--- src/rtl/hack_pkg.sv ---
// hack_pkg -- shared constants for the Hack CPU core, the ROM tooling and the
// disassembler.
//   DATA_W / ADDR_W : data/instruction width and ROM/RAM address width. The ISA
//                     fixes both values, so do not override them.
//   *_BIT, COMP_*, DEST_*, J* : bit positions of the fields in an instruction word.
//   jump_taken()    : evaluates the jump condition from the j field and the
//                     ALU flags.
package hack_pkg;

   localparam int DATA_W = 16;
   localparam int ADDR_W = 15;

   localparam int INSTR_TYPE_BIT = 15;  // 0 = A-instruction, 1 = C-instruction
   localparam int A_BIT          = 12;  // ALU y operand: 0 = A, 1 = inM
   localparam int COMP_MSB       = 11;  // comp field: zx,nx,zy,ny,f,no
   localparam int COMP_LSB       = 6;
   localparam int DEST_A         = 5;
   localparam int DEST_D         = 4;
   localparam int DEST_M         = 3;
   localparam int JLT            = 2;
   localparam int JEQ            = 1;
   localparam int JGT            = 0;

   // comp field bit positions, relative to the 6-bit comp field
   localparam int C_ZX = 5;
   localparam int C_NX = 4;
   localparam int C_ZY = 3;
   localparam int C_NY = 2;
   localparam int C_F  = 1;
   localparam int C_NO = 0;

   // The "greater than" leg is the case that is neither negative nor zero.
   function automatic logic jump_taken(input logic [2:0] j,
                                       input logic       zr,
                                       input logic       ng);
      return (j[JLT] & ng) | (j[JEQ] & zr) | (j[JGT] & ~ng & ~zr);
   endfunction

endpackage

--- src/rtl/hack_cpu_if.sv ---
// hack_cpu_if -- groups the program-ROM and data-RAM bus of the Hack core.
//   pc          : program-ROM address. The core drives it.
//   instruction : ROM word at pc. The ROM drives it.
//   addressM    : data-RAM address, equal to A[14:0].
//   outM        : data-RAM write data, which is the ALU result.
//   writeM      : data-RAM write strobe.
//   inM         : data-RAM read data at addressM. It must be combinational.
// Bus semantics: there is no valid/ready pair and no backpressure. The ROM and
// RAM must answer within the same cycle. A RAM write happens at the rising edge
// of any cycle in which writeM is high. The only way to hold the core is the
// cpu_en input on the core itself.
//   modport master : CPU side.
//   modport slave  : ROM/RAM side.
interface hack_cpu_if;
   import hack_pkg::*;

   logic [ADDR_W-1:0] pc;
   logic [DATA_W-1:0] instruction;
   logic [ADDR_W-1:0] addressM;
   logic [DATA_W-1:0] outM;
   logic              writeM;
   logic [DATA_W-1:0] inM;

   modport master (
      output pc, addressM, outM, writeM,
      input  instruction, inM
   );

   modport slave (
      input  pc, addressM, outM, writeM,
      output instruction, inM
   );

endinterface

--- src/rtl/hack_alu.sv ---
// hack_alu -- the Hack ALU. It is purely combinational.
//   x, y : operands. The core wires x to D and y to A or inM.
//   c    : comp control bits {zx,nx,zy,ny,f,no}.
//   out  : result.
//   zr   : out == 0.
//   ng   : out is negative (out[15] is set).
module hack_alu
   import hack_pkg::*;
(
   input  logic [DATA_W-1:0] x,
   input  logic [DATA_W-1:0] y,
   input  logic [5:0]        c,
   output logic [DATA_W-1:0] out,
   output logic              zr,
   output logic              ng
);

   logic [DATA_W-1:0] xz, xn, yz, yn, res;

   always_comb begin
      xz  = c[C_ZX] ? '0 : x;
      xn  = c[C_NX] ? ~xz : xz;
      yz  = c[C_ZY] ? '0 : y;
      yn  = c[C_NY] ? ~yz : yz;
      // The add wraps at 16 bits, so the carry out is dropped on purpose.
      res = c[C_F] ? (xn + yn) : (xn & yn);
      out = c[C_NO] ? ~res : res;
      zr  = (out == '0);
      ng  = out[DATA_W-1];
   end

endmodule

--- src/rtl/hack_cpu.sv ---
// hack_cpu -- single-cycle Hack CPU core. It holds the A, D and PC registers
// and commits one instruction per rising clock edge.
//   clk    : rising-edge clock.
//   rst_n  : asynchronous active-low reset. It clears A, D and PC (and halted)
//            and gates writeM.
//   cpu_en : execute enable. When it is low, A, D and PC hold and writeM is 0.
//   bus    : hack_cpu_if.master, which carries pc/instruction and
//            addressM/outM/writeM/inM.
//   halted : sticky halt-loop flag. It exists only when HACK_HALT_DETECT_EN
//            is defined.
// Optional feature macro: HACK_HALT_DETECT_EN.
module hack_cpu
   import hack_pkg::*;
(
   input  logic        clk,
   input  logic        rst_n,
   input  logic        cpu_en,
   hack_cpu_if.master  bus
`ifdef HACK_HALT_DETECT_EN
   ,
   output logic        halted
`endif
);

   logic [DATA_W-1:0] a_q, d_q;
   logic [ADDR_W-1:0] pc_q;

   logic [DATA_W-1:0] instr;
   logic              is_c;
   logic [DATA_W-1:0] alu_y;
   logic [DATA_W-1:0] alu_out;
   logic              alu_zr, alu_ng;
   logic              take;
   logic [DATA_W-1:0] a_next, d_next;
   logic [ADDR_W-1:0] pc_next;

   assign instr = bus.instruction;
   assign is_c  = instr[INSTR_TYPE_BIT];
   assign alu_y = instr[A_BIT] ? bus.inM : a_q;

   // The ALU always decodes the current word, even for A-instructions. This
   // keeps outM a pure function of the state and the inputs.
   hack_alu u_alu (
      .x   (d_q),
      .y   (alu_y),
      .c   (instr[COMP_MSB:COMP_LSB]),
      .out (alu_out),
      .zr  (alu_zr),
      .ng  (alu_ng)
   );

   assign take = is_c & jump_taken(instr[JLT:JGT], alu_zr, alu_ng);

   always_comb begin
      a_next  = a_q;
      d_next  = d_q;
      // The jump target is the A value before any update this cycle. The
      // increment wraps 0x7FFF to 0x0000.
      pc_next = take ? a_q[ADDR_W-1:0] : pc_q + ADDR_W'(1);
      if (!is_c) begin
         a_next = {1'b0, instr[ADDR_W-1:0]};
      end else begin
         if (instr[DEST_A]) a_next = alu_out;
         if (instr[DEST_D]) d_next = alu_out;
      end
   end

   always_ff @(posedge clk or negedge rst_n) begin
      if (!rst_n) begin
         a_q  <= '0;
         d_q  <= '0;
         pc_q <= '0;
      end else if (cpu_en) begin
         a_q  <= a_next;
         d_q  <= d_next;
         pc_q <= pc_next;
      end
   end

   assign bus.pc       = pc_q;
   // The M write uses the A value from before the edge. For "AM=..." the
   // store therefore goes to the old address.
   assign bus.addressM = a_q[ADDR_W-1:0];
   assign bus.outM     = alu_out;
   // rst_n is part of the gate, so a store cannot leak out while reset is held.
   assign bus.writeM   = is_c & instr[DEST_M] & cpu_en & rst_n;

`ifdef HACK_HALT_DETECT_EN
   logic halted_q;
   logic halt_hit;

   // The jump lands on this instruction (pc) or on the one before it (pc-1).
   // The second case is the "@END; 0;JMP" idiom. The core keeps running and
   // only the flag is recorded.
   assign halt_hit = take &&
                     ((a_q[ADDR_W-1:0] == pc_q) ||
                      (a_q[ADDR_W-1:0] == pc_q - ADDR_W'(1)));

   always_ff @(posedge clk or negedge rst_n) begin
      if (!rst_n) begin
         halted_q <= 1'b0;
      end else if (cpu_en && halt_hit) begin
         halted_q <= 1'b1;
      end
   end

   assign halted = halted_q;
`endif

endmodule

--- src/flat_wrapper.sv ---
// flat-port wrapper written by rule: the top's interface ports become plain ports
module hack_cpu_flat import hack_pkg::*;
  (clk, rst_n, cpu_en, bus_pc, bus_addressM, bus_outM, bus_writeM, bus_instruction, bus_inM);
  hack_cpu_if bus_i ();
  input  logic clk;
  input  logic rst_n;
  input  logic cpu_en;
  output wire logic [$bits(bus_i.pc)-1:0] bus_pc;
  output wire logic [$bits(bus_i.addressM)-1:0] bus_addressM;
  output wire logic [$bits(bus_i.outM)-1:0] bus_outM;
  output wire logic [$bits(bus_i.writeM)-1:0] bus_writeM;
  input wire logic [$bits(bus_i.instruction)-1:0] bus_instruction;
  input wire logic [$bits(bus_i.inM)-1:0] bus_inM;
  assign bus_pc = bus_i.pc;
  assign bus_addressM = bus_i.addressM;
  assign bus_outM = bus_i.outM;
  assign bus_writeM = bus_i.writeM;
  assign bus_i.instruction = bus_instruction;
  assign bus_i.inM = bus_inM;
  hack_cpu u_core (.clk(clk), .rst_n(rst_n), .cpu_en(cpu_en), .bus(bus_i));
endmodule
--- config.mk ---
export PLATFORM = ihp-sg13g2
export DESIGN_NAME = hack_cpu_flat
export DESIGN_NICKNAME = d
export VERILOG_FILES = /design/src/rtl/hack_pkg.sv /design/src/rtl/hack_cpu_if.sv /design/src/rtl/hack_alu.sv /design/src/rtl/hack_cpu.sv /design/src/flat_wrapper.sv
export SDC_FILE = /design/constraint.sdc
export NUM_CORES = 1
export LEC_CHECK = 0
export BUFFER_PORTS_ARGS = -buffer_cell sg13g2_buf_2
export CAP_MARGIN = 5
export CORE_MARGIN = 25
export CORE_UTILIZATION = 50
export CTS_CLUSTER_DIAMETER = 150
export DETAILED_ROUTE_END_ITERATION = 8
export HOLD_SLACK_MARGIN = 0.06
export PLACE_DENSITY = 0.71
export SETUP_SLACK_MARGIN = 0.15
export SLEW_MARGIN = 20
export SYNTH_ARGS = -nofsm -noshare
export SYNTH_HDL_FRONTEND = slang
export SYNTH_SLANG_ARGS = --single-unit
--- constraint.sdc ---
create_clock -name clk -period 6.86 [get_ports clk]
set_input_delay 0 -clock clk [delete_from_list [all_inputs] [get_ports clk]]
set_output_delay 0 -clock clk [all_outputs]
set_load 0.01 [all_outputs]
Word-level counts from Yosys, hierarchy flattened. Index checks and enable logic that the tools add are counted.

Bitwise logic cells: 16. Multipliers: 0. Order comparisons: 0. Eq/ne operators: 1. Mux-type cells: 10. Reduce and logical (&&, ||, !) cells: 3. Shift operators: 0. $add $sub $neg: 2. Divide/modulo/power cells: 0.

Operator list (count): 16-bit 2-to-1 mux (9); 16-bit NOT (3); 16-bit adder (1); 16-bit bitwise AND (1); 16-bit zero test (1); 15-bit by 1-bit adder with 15-bit output, second input constant (1); 15-bit 2-to-1 mux (1); 1-bit bitwise AND (8); 3-bit AND reduction (1); 2-bit != test, second input constant (1); 1-bit NOT (2); 1-bit bitwise OR (2); 2-bit AND reduction (1).

ROM bits: 0. Memories kept: 0. Latch bits: 0. Register bits after elaboration: 47. Input port bits: 35. RAM bits: 0. Logic and storage cells: 35.

Depth between registers and ports, before layout. Gate-level depths: netlist (run 1).

Depth in word-level cells: 14. Mapped depth: 21. Gate-level depth less buffers: 16.

Modules after synthesis. A second synthesis (run 1) with hierarchy kept.

Cell total of the unflattened synthesis: 654. Area total of the unflattened synthesis: 8692.0 sq um.

Modules (own cells, without submodules): hack_cpu (instances 1, area each 4662.6 sq um, cells an instance 282, seq. area each 2302.5 sq um); hack_alu (instances 1, area each 4029.3 sq um, cells an instance 372, seq. area each 0.0 sq um).

Worst setup path before layout (run 1). Ideal clock, no wire load.

Kind: flip-flop to flip-flop. From: register u_core.d_q[1]. To: register u_core.pc_q[10], in the netlist u_core.bus.pc[10]. Arrival time: 2.731 ns. Path buffers: 3. Slack: 3.997 ns. Data required time: 6.728 ns. Stages on the path, launching flop included: 20. Period minus slack after synthesis: 2.863 ns. Cells stage by stage: dfrbpq_1 nor2b_2 xnor2_1 a221oi_1 or3_1 a221oi_1 o21ai_1 buf_4 o21ai_1 a21oi_2 a221oi_1 mux2_1 o21ai_1 xnor2_1 nand4_1 mux2_1 buf_8 buf_8 a21o_1 nand4_1.

Longest elaborated chain between the ends: 13. Elaborated cells on any way between the ends: 19. Classes of those cells: add/sub: 1; mux: 5; bitwise: 12; reduce/logical: 1.

RTL lines: start: declaration (RTL line hack_cpu.sv:25) `logic [DATA_W-1:0] a_q, d_q;`; start signal: assignment (RTL line hack_cpu.sv:75) `d_q <= d_next;`; 16-bit 2-to-1 mux * (RTL line hack_alu.sv:21) `xz = c[C_ZX] ? '0 : x;`; 16-bit NOT (RTL line hack_alu.sv:22) `xn = c[C_NX] ? ~xz : xz;`; 16-bit 2-to-1 mux * (RTL line hack_alu.sv:22); 16-bit adder or 16-bit bitwise AND (tied branches) (RTL line hack_alu.sv:26) `res = c[C_F] ? (xn + yn) : (xn & yn);`; 16-bit 2-to-1 mux * (RTL line hack_alu.sv:26); 16-bit NOT (RTL line hack_alu.sv:27) `out = c[C_NO] ? ~res : res;`; 16-bit 2-to-1 mux * (RTL line hack_alu.sv:27); 16-bit zero test or 1-bit NOT (tied branches) (RTL line hack_alu.sv:28, hack_pkg.sv:36); 1-bit bitwise AND or 1-bit NOT (tied branches) (RTL line hack_pkg.sv:36) `return (j[JLT] & ng) | (j[JEQ] & zr) | (j[JGT] & ~ng & ~zr);`; 1-bit bitwise OR or 1-bit bitwise AND (tied branches) (RTL line hack_pkg.sv:36); 1-bit bitwise OR * (RTL line hack_pkg.sv:36); 1-bit bitwise AND * (RTL line hack_cpu.sv:52) `assign take = is_c & jump_taken(instr[JLT:JGT], alu_zr, alu_ng);`; 15-bit 2-to-1 mux * (RTL line hack_cpu.sv:59) `pc_next = take ? a_q[ADDR_W-1:0] : pc_q + ADDR_W'(1);`; end signal: assignment (RTL line hack_cpu.sv:76) `pc_q <= pc_next;`; end: declaration (RTL line hack_cpu.sv:26) `logic [ADDR_W-1:0] pc_q;`.

Every way passes the cells marked *; elsewhere a longest branch is shown, timed or not. A chain may end at the register's enable or synchronous reset.

Worst setup path in the final report (run 1).
From: register u_core.d_q[1]. To: register u_core.pc_q[3], in the netlist u_core.bus.pc[3].

The elaborated chain is that of the path after synthesis.

==> flow_summary.json, run 1 <==
{
  "fin_crit_sh": 0.580,
  "cp_cell_sequence": "nor2b_2 > xnor2_1 > a221oi_1 > or3_1 > a221oi_1 > o21ai_1 > o21ai_1 > a21oi_2 > a221oi_1 > mux2_1 > o21ai_1 > xnor2_1 > nand4_1 > mux2_1 > buf_1 > buf_1 > buf_1 > buf_1 > a21o_1 > nand4_1",
  "syn_to_final_growth_pct": 8.87,
  "p_clk_frac": 0.086,
  "setup_tns_ns": 0,
  "end_kind": "flop",
  "fp.coreArea_sq_um": 17900,
  "synth-seq-cells": 47,
  "final_antenna_net_count": 0,
  "cts_tree": "built",
  "grt_pass1_wl_um": 35300,
  "drt_pass1_iterations": 4,
  "post-route-util": 0.561,
  "die-area_sq_um": 34500,
  "antenna_found_initial": 0,
  "hold_path.startpoint": "bus_instruction[14]",
  "ys_top_cells_by_count": "nand2_1 (102), xnor2_1 (56), buf_1 (55)",
  "cts_sinks": 47,
  "holdWs_ns": 0.0862,
  "pwr-share-comb": 0.475,
  "clock_latency_ns": 0.24,
  "rsz0062_at_grt": "no",
  "syn-cell-area_sq_um": 9230,
  "share_seq_of_total_power": 0.438,
  "required_ns": 6.96,
  "setup.worst_path.start_class": "flop",
  "post_cts.repair.setup_buffers": 0,
  "layout_min_cycle_time_ns": 3.98,
  "io_buffers": 81,
  "slew_headroom": 0.844,
  "drt_drc_violations_left": 0,
  "nWellTaps": 0,
  "track_usage": 0.0879,
  "max_clock_freq_mhz": 252,
  "wl_um": 22700,
  "cts_buffer_depth": 2,
  "clk_pin_slew_ns": 0.05,
  "drive_above_1_share": 0.113,
  "cellPowerDensity_nw_per_um2": 128,
  "crit_start": "u_core.d_q[1]$_DFFE_PN0P_",
  "pin_count": 82,
  "yosysMostFrequentCell": "nand2_1",
  "chipWidth_um": 186,
  "switching_power_uw": 478,
  "hold_path_class": "input pin to flop",
  "hold_viol_final": 0,
  "root_buffer": "buf_4",
  "die_h_um": 186,
  "critPathSlowestCell": "xnor2_1",
  "synth_area_per_cell_sq_um": 12.5,
  "wl_per_cell_um": 27.3,
  "cts_resized": 0,
  "drt_iter0_drc": 330,
  "p_int_uw": 807,
  "fin_worst_skew_ns": 0.00764,
  "vias_per_cell": 6.78,
  "synth_fp_nets": 774,
  "switching_share": 0.372,
  "crit_type": "flop to flop",
  "synth_top_cell_area_share": 0.250,
  "synthFlopType": "dfrbpq_1",
  "cts_hold_buf": 10,
  "hpwl_um": 18800,
  "max-cap-violations": 0,
  "synthDistinctLibCells": 33,
  "metal2_length_um": 11300,
  "setup_viol": 0,
  "cpPeakStageDelay_ns": 0.29,
  "grt_max_degree": 9,
  "outcome": "complete, no violations",
  "wl_metal3_um": 10400,
  "initial_core_util": 0.515,
  "p_leak_nw": 533,
  "arrival_ns": 4.08,
  "peakVddDrop_v": 0.00161,
  "cp_max_fo": 8,
  "first_global_vias": 5394,
  "nets": 866,
  "numCtsBuffers": 9,
  "metal4_length_um": 1020,
  "grt.overflow.total": 0,
  "gp_congestion": 0.575,
  "tightest_slew_ns": 0.390,
  "drv_fanout": 0,
  "reg2reg_from": "u_core.d_q[1]$_DFFE_PN0P_",
  "htree_levels": 3,
  "ys.warnings.count": 1,
  "nFillCells": 1057,
  "diodes": 0,
  "cp_common_cell": "buf_1",
  "synth_area_leaders": "dfrbpq_1 (25%), xnor2_1 (8.8%), nand2_1 (8.0%)",
  "yosysTopAreaCell": "dfrbpq_1",
  "syn_inst": 739,
  "vias": 5631,
  "slew_viol_final": 0,
  "ys_seq_area_frac": 0.250,
  "rows": 35
}
## critical path, delay by kind of cell, from the launching register on
kind	cells	cell delay, ns
AO/OA/AOI/OAI	8	1.52
XOR/XNOR	2	0.45
buffers and inverters	4	0.60
flip-flops	1	0.20
multiplexers	2	0.46
AND/OR/NAND/NOR	4	0.63
## cell usage in the layout (no fill, tap or decap), drive strengths merged, types with 29 or more instances in the layout
cell type and count:
buf 151, nand2 102, xnor2 56, o21ai 52
dfrbpq 47, a21oi 46, nor2 41, nor3 40
nand3 39, nand4 36, mux2 29
## through the flow
stage          cells  instance area, sq um  setup slack [ns]  power (mW)
2_1_floorplan    739                  9230              4.00       0.976
3_3_place_gp     810                  9750              3.17        1.15
6_report         830                 10000              2.88        1.29
5_1_grt          830                 10000              2.57        1.37
4_1_cts          830                 10000              2.93        1.29
3_5_place_dp     810                  9750              2.97        1.17
## power by group through the flow
| stage | Clock [mW] | Combinational [mW] | Sequential, mW |
|---|---|---|---|
| 6_report | 0.111 | 0.611 | 0.563 |
| 5_1_grt | 0.122 | 0.674 | 0.574 |
| 4_1_cts | 0.112 | 0.611 | 0.563 |
| 3_5_place_dp | 0 | 0.604 | 0.568 |
| 3_3_place_gp | 0 | 0.589 | 0.565 |
| 2_1_floorplan | 0 | 0.421 | 0.555 |
## worst paths after layout
path,endpoint,slack [ns],cells after the start
max in group asynchronous,u_core.d_q[0]$_DFFE_PN0P_,5.80,5
worst max-delay path,u_core.bus.pc[3]$_DFFE_PN0P_,2.88,20
min in group asynchronous,u_core.a_q[13]$_DFFE_PN0P_,0.33,2
worst min-delay path,u_core.a_q[14]$_DFFE_PN0P_,0.09,3
worst min register to register,u_core.d_q[3]$_DFFE_PN0P_,0.29,2
worst max register to register,u_core.bus.pc[3]$_DFFE_PN0P_,2.88,20
## area by class of cell
class / count / area (sq um) / share of cell area
multi-input combinational: 595 / 6130 / 0.610
timing repair buffer: 152 / 1340 / 0.133
clock inverter: 1 / 5.44 / 0.000542
clock buffer: 9 / 131 / 0.0130
sequential: 47 / 2300 / 0.229
inverter: 26 / 142 / 0.0141
## state kept, by name, summed over array words and instances (netlist names)
register,count
u_core.bus.pc,15
u_core.a_q,16
u_core.d_q,16
## routing by layer
metal,vias up,GRT usage,part of all wire
Metal1,2789,-,-
Metal2,2636,0.213,0.50
Metal3,206,0.143,0.46
Metal4,0,0.00342,0.045
Metal5,-,0,0
## kinds of logic after synthesis
group           synth area share
simple gates               0.341
compound gates             0.176
buf+inv                   0.0867
xor+xnor                  0.0897
flops                      0.250
mux                       0.0570
Power figures use the tool's default switching activity.
==> inputs of run 2 (changes only) <==
--- a/config.mk
+++ b/config.mk
@@ -12,7 +12,7 @@
 export CTS_CLUSTER_DIAMETER = 150
 export DETAILED_ROUTE_END_ITERATION = 8
 export HOLD_SLACK_MARGIN = 0.06
-export PLACE_DENSITY = 0.71
+export PLACE_DENSITY = 0.74
 export SETUP_SLACK_MARGIN = 0.15
 export SLEW_MARGIN = 20
 export SYNTH_ARGS = -nofsm -noshare
==> constraint.sdc (replaced) <==
create_clock -name clk -period 3.33 [get_ports clk]
set_input_delay 0 -clock clk [delete_from_list [all_inputs] [get_ports clk]]
set_output_delay 0 -clock clk [all_outputs]
set_load 0.01 [all_outputs]
==> run 2 against run 1 <==
Clock skew is 0.0025 ns lower. Critical endpoint is now u_core.bus.pc[4]$_DFFE_PN0P_. Sequential share of layout area is 0.95 points lower. Clock power is 100% higher. Hold slack worse by 0.018 ns. Setup slack worse by 2.7 ns. Non-clock buffer count is 42 higher. Combinational power is 120% higher. Largest power group unchanged.
==> flow_summary.json, run 2 (synthesis gave the netlist of run 1 again) <==
{
  "outcome": "complete, no violations",
  "cp_common_cell": "a221oi_1",
  "layout.cells.most_common": "nand2_1",
  "nets": 908,
  "p_leak_nw": 504,
  "fin_crit_sh": 0.946,
  "wl_per_cell_um": 26.5,
  "die_h_um": 186,
  "hpwl_um": 18800,
  "drv_fanout": 0,
  "initial_core_util": 0.515,
  "slew_headroom": 0.866,
  "crit_type": "flop to flop",
  "diodes": 0,
  "max_clock_freq_mhz": 317,
  "grt_max_degree": 9,
  "cp_cell_sequence": "nor2b_2 > xnor2_1 > a221oi_1 > or3_1 > a221oi_1 > o21ai_1 > o21ai_1 > a21oi_2 > a221oi_1 > buf_1 > nor3_1 > nand3b_1 > xnor2_1 > nand4_1 > mux2_2 > buf_8 > buf_8 > buf_1 > nand3_1 > nand4_1",
  "slew_viol_final": 0,
  "tightest_slew_ns": 0.335,
  "htree_levels": 3,
  "cp_max_fo": 5,
  "track_usage": 0.0868,
  "arrival_ns": 3.25,
  "cpPeakStageDelay_ns": 0.25,
  "die-area_sq_um": 34500,
  "layout_min_cycle_time_ns": 3.15,
  "end_kind": "flop",
  "nFillCells": 1048,
  "hold_viol_final": 0,
  "root_buffer": "buf_4",
  "hold_depth": 4,
  "crit_family": "compound AO/OA/AOI/OAI gates",
  "setup.worst_path.start_class": "flop",
  "clk_pin_slew_ns": 0.05,
  "vias_per_cell": 6.59,
  "max-cap-violations": 0,
  "setup_ws_ns": 0.180,
  "grt_pass1_wl_um": 35200,
  "hold_path_class": "input pin to flop",
  "cts_tree": "built",
  "pin_count": 82,
  "reg2reg_depth": 20,
  "setup_tns_ns": 0,
  "wl_um": 23100,
  "final_antenna_net_count": 0,
  "rrSetupSlack_ns": 0.18,
  "rows": 35,
  "syn_to_final_growth_pct": 13.6,
  "setup_viol": 0,
  "peakVddDrop_v": 0.00343,
  "first_global_vias": 5400,
  "vias": 5743,
  "cts_buffer_depth": 2,
  "cellPowerDensity_nw_per_um2": 261,
  "fp.coreArea_sq_um": 17900,
  "cts_sinks": 47,
  "fin_worst_skew_ns": 0.00516,
  "cp.depth": 20,
  "drive_above_1_share": 0.131,
  "critPathSlowestCell": "mux2_2",
  "gp_congestion": 0.579,
  "layout_common_cells": "nand2_1 (102), buf_1 (94), buf_2 (87), xnor2_1 (56), o21ai_1 (52)",
  "drt_pass1_iterations": 5,
  "required_ns": 3.43,
  "grt.overflow.total": 0,
  "drt_iter0_drc": 458,
  "holdWs_ns": 0.0685,
  "rsz0062_at_grt": "yes",
  "chipWidth_um": 186,
  "critical_path_buf_inv_count": 4,
  "nWellTaps": 0,
  "numCtsBuffers": 9,
  "dp_slack_ns": 0.0712,
  "io_buffers": 81,
  "clock_latency_ns": 0.23,
  "antenna_found_initial": 0,
  "drt_drc_violations_left": 0
}
run 2: routing by layer:
layer | global-route usage | routed length (um) | up-vias
Metal5 | 0 | 1 | -
Metal4 | 0.000658 | 1080 | 2
Metal3 | 0.134 | 10100 | 231
Metal2 | 0.223 | 11900 | 2637
Metal1 | - | - | 2873
run 2: final cells by class:
| class | count | area (sq um) | area share |
|---|---|---|---|
| multi-input combinational | 595 | 6170 | 0.588 |
| sequential | 47 | 2300 | 0.220 |
| timing repair buffer | 194 | 1730 | 0.165 |
| inverter | 26 | 142 | 0.0135 |
| clock buffer | 9 | 131 | 0.0125 |
| clock inverter | 1 | 5.44 | 0.000519 |
run 2: stage by stage:
step	utilization	instance area [sq um]	total power, mW	std cells
6_report	0.586	10500	2.74	872
4_1_cts	0.573	10300	2.69	859
2_1_floorplan	-	9230	2.01	739
3_5_place_dp	0.555	9940	2.44	833
3_3_place_gp	0.555	9940	2.39	833
5_1_grt	0.586	10500	2.91	872
run 2: worst paths after layout:
check / startpoint / to
setup / recovery: u_core.d_q[1]$_DFFE_PN0P_ / u_core.bus.pc[4]$_DFFE_PN0P_
hold / removal: bus_instruction[1] / u_core.a_q[1]$_DFFE_PN0P_
setup reg to reg: u_core.d_q[1]$_DFFE_PN0P_ / u_core.bus.pc[4]$_DFFE_PN0P_
hold reg to reg: u_core.d_q[12]$_DFFE_PN0P_ / u_core.d_q[12]$_DFFE_PN0P_
max in group asynchronous: rst_n / u_core.d_q[7]$_DFFE_PN0P_
min in group asynchronous: rst_n / u_core.bus.pc[11]$_DFFE_PN0P_
run 2: power breakdown:
part           switching, mW  total, mW  internal (mW)
clock network          0.125      0.226          0.100
registers              0.125       1.16           1.03
logic                  0.759       1.36          0.599
run 2: worst min-delay path: cells and delay by family:
kind,cells,cell delay (ns)
compound gates,2,0.11
buf+inv,1,0.07
simple gates,1,0.08
run 2: timing repair:
action	in CTS	in global routing
hold buffers	6	0
setup buffers	10	13
endpoints found under the hold margin	7	0
pin swaps	5	20
setup endpoints to repair	13	15
gates resized for setup	2	19
==> inputs of run 3 (changes only) <==
--- a/config.mk
+++ b/config.mk
@@ -13,8 +13,10 @@
 export DETAILED_ROUTE_END_ITERATION = 8
 export HOLD_SLACK_MARGIN = 0.06
 export PLACE_DENSITY = 0.74
+export RECOVER_POWER = 25
 export SETUP_SLACK_MARGIN = 0.15
 export SLEW_MARGIN = 20
 export SYNTH_ARGS = -nofsm -noshare
 export SYNTH_HDL_FRONTEND = slang
+export SYNTH_HIERARCHICAL = 1
 export SYNTH_SLANG_ARGS = --single-unit
==> run 3 against run 2 <==
Clock skew rose by 0.0045 ns. Critical path type unchanged. Hold slack improved by 0.048 ns. Setup slack improved by 0.028 ns.
==> flow_summary.json, run 3 <==
{
  "outcome": "complete, no violations",
  "regArea_sq_um": 2310,
  "crit_family": "simple AND/OR/NAND/NOR gates",
  "cellPowerDensity_nw_per_um2": 302,
  "gp_congestion": 0.561,
  "grtUsagemetal4": 0.00403,
  "max-cap-violations": 0,
  "vias": 5186,
  "rsz0062_at_grt": "yes",
  "first_global_vias": 4731,
  "synth_top_cell_area_share": 0.265,
  "final_antenna_net_count": 0,
  "fin_area_sq_um": 9880,
  "nets": 823,
  "clock_latency_ns": 0.24,
  "root_buffer": "buf_4",
  "metal4_length_um": 1600,
  "slew_viol_final": 0,
  "ys_seq_area_frac": 0.265,
  "pin_count": 82,
  "drive_above_1_share": 0.150,
  "crit_type": "flop to flop",
  "track_usage": 0.0822,
  "synth_area_per_cell_sq_um": 13.3,
  "drt_drc_violations_left": 0,
  "multi_input_area_sq_um": 5640,
  "synth_area_leaders": "dfrbpq_1 (26%), xnor2_1 (9.2%), mux2_1 (8.8%)",
  "initial_core_util": 0.516,
  "tightest_slew_ns": 0.454,
  "chipWidth_um": 182,
  "cpPeakStageDelay_ns": 0.30,
  "diodes": 0,
  "yosysMostFrequentCell": "o21ai_1",
  "io_buffers": 81,
  "hpwl_um": 17100,
  "metal2_length_um": 10600,
  "wl_per_cell_um": 26.9,
  "critical_path_buf_inv_count": 3,
  "nFillCells": 944,
  "syn_inst": 654,
  "slew_headroom": 0.819,
  "critPathSlowestCell": "and4_2",
  "top_usage_layer": "Metal2",
  "grt_max_degree": 9,
  "p_leak_nw": 488,
  "cts_tree": "built",
  "peakVddDrop_v": 0.00272,
  "fin_total_pwr_mw": 2.98,
  "cts_sinks": 47,
  "end_kind": "flop",
  "setup.worst_path.start_class": "flop",
  "layout.cells.most_common": "buf_1",
  "grt_use_metal3": 0.123,
  "antenna_found_initial": 0,
  "max_clock_freq_mhz": 320,
  "htree_levels": 3,
  "layout_common_cells": "buf_1 (97), buf_2 (75), o21ai_1 (71), nand2_1 (59), xnor2_1 (55)",
  "yosysTopAreaCell": "dfrbpq_1",
  "wl_um": 21100,
  "syn_to_final_growth_pct": 13.7,
  "cp_cell_sequence": "nor2b_2 > xor2_1 > buf_1 > nand2_1 > o21ai_1 > a221oi_1 > o21ai_1 > and4_2 > nor4_2 > or3_1 > nor4_2 > a21oi_1 > and4_1 > nor4_2 > and2_1 > a221oi_1 > buf_2 > nor2_2 > buf_2 > o21ai_1 > a221oi_1",
  "hold_path_class": "input pin to flop",
  "arrival_ns": 3.22,
  "numCtsBuffers": 9,
  "vias_per_cell": 6.59,
  "synthDistinctLibCells": 34,
  "drt_iter0_drc": 387,
  "synth_fp_nets": 689,
  "grt_use_metal2": 0.212,
  "drv_fanout": 0,
  "ys_top_cells_by_count": "o21ai_1 (71), nand2_1 (60), xnor2_1 (55)",
  "wl_metal3_um": 8930,
  "holdWs_ns": 0.116,
  "hold_viol_final": 0,
  "die_h_um": 182,
  "layout_min_cycle_time_ns": 3.12,
  "nWellTaps": 0,
  "place_area_sq_um": 9290,
  "cts_buffer_depth": 2,
  "die-area_sq_um": 33100,
  "grt_pass1_wl_um": 31500,
  "synthFlopType": "dfrbpq_1",
  "syn-cell-area_sq_um": 8690,
  "grt.overflow.total": 0,
  "clk_pin_slew_ns": 0.05,
  "synth-seq-cells": 47,
  "fin_worst_skew_ns": 0.00970,
  "fin_crit_sh": 0.937,
  "setup_viol": 0,
  "cp_max_fo": 5,
  "required_ns": 3.42,
  "ys.warnings.count": 5,
  "fp.coreArea_sq_um": 16800,
  "rows": 34,
  "drt_pass1_iterations": 5
}
## run 3: tightest hold or removal path, cell delays in order
cell and delay (ns):
buf_2 0.09, nand2b_2 0.07, buf_8 0.09, a221oi_1 0.06
## run 3: power by group
group / switching (mW) / internal (mW)
logic: 0.850 / 0.714
clock network: 0.130 / 0.101
registers: 0.119 / 1.07
total: 1.10 / 1.88
## run 3: worst paths after layout
path	start	endpoint	slack, ns	depth (start not counted)
min in group asynchronous	rst_n	u_core/a_q[1]$_DFFE_PN0P_	0.45	2
max	u_core/d_q[7]$_DFFE_PN0P_	u_core/bus.pc[13]$_DFFE_PN0P_	0.21	21
min reg2reg	u_core/bus.pc[7]$_DFFE_PN0P_	u_core/bus.pc[7]$_DFFE_PN0P_	0.30	2
min	bus_instruction[15]	u_core/bus.pc[2]$_DFFE_PN0P_	0.12	4
max reg2reg	u_core/d_q[7]$_DFFE_PN0P_	u_core/bus.pc[13]$_DFFE_PN0P_	0.21	21
max in group asynchronous	rst_n	u_core/d_q[13]$_DFFE_PN0P_	2.02	6
## run 3: layout make-up
type | instances | share of cell area
inverters | 30 | 0.0165
clock buffers | 9 | 0.0132
clock inverters | 1 | 0.000551
flip-flops and latches | 47 | 0.234
repair buffers | 186 | 0.165
multi-input cells | 514 | 0.571
## run 3: cells by family after synthesis
logic type	after synthesis	synth area share
compound gates	142	0.164
xor+xnor	67	0.112
buf+inv	93	0.0939
mux	42	0.0877
flops	47	0.265
simple gates	263	0.278
## run 3: timing repair
action | 4_1_cts | 5_1_grt
gates resized for setup | 2 | 32
endpoints found under the setup margin | 15 | 15
setup buffers | 3 | 23
pin swaps | 2 | 37
hold endpoints to repair | 15 | 0
hold buffers | 10 | 0
## run 3: metal layers
layer / vias to the layer above / part of all wire
Metal5: - / 0.000095
Metal1: 2535 / -
Metal4: 2 / 0.075
Metal2: 2385 / 0.50
Metal3: 264 / 0.42
## run 3: through the flow
stage               std cells  setup TNS (ns)   util  setup WS (ns)
floorplan                 654               0      -          0.181
global route              787               0  0.587         0.0119
finish                    787               0  0.587          0.209
detailed placement        741        -0.00652  0.551       -0.00448
global placement          741               0  0.551          0.114
CTS                       764               0  0.571          0.154
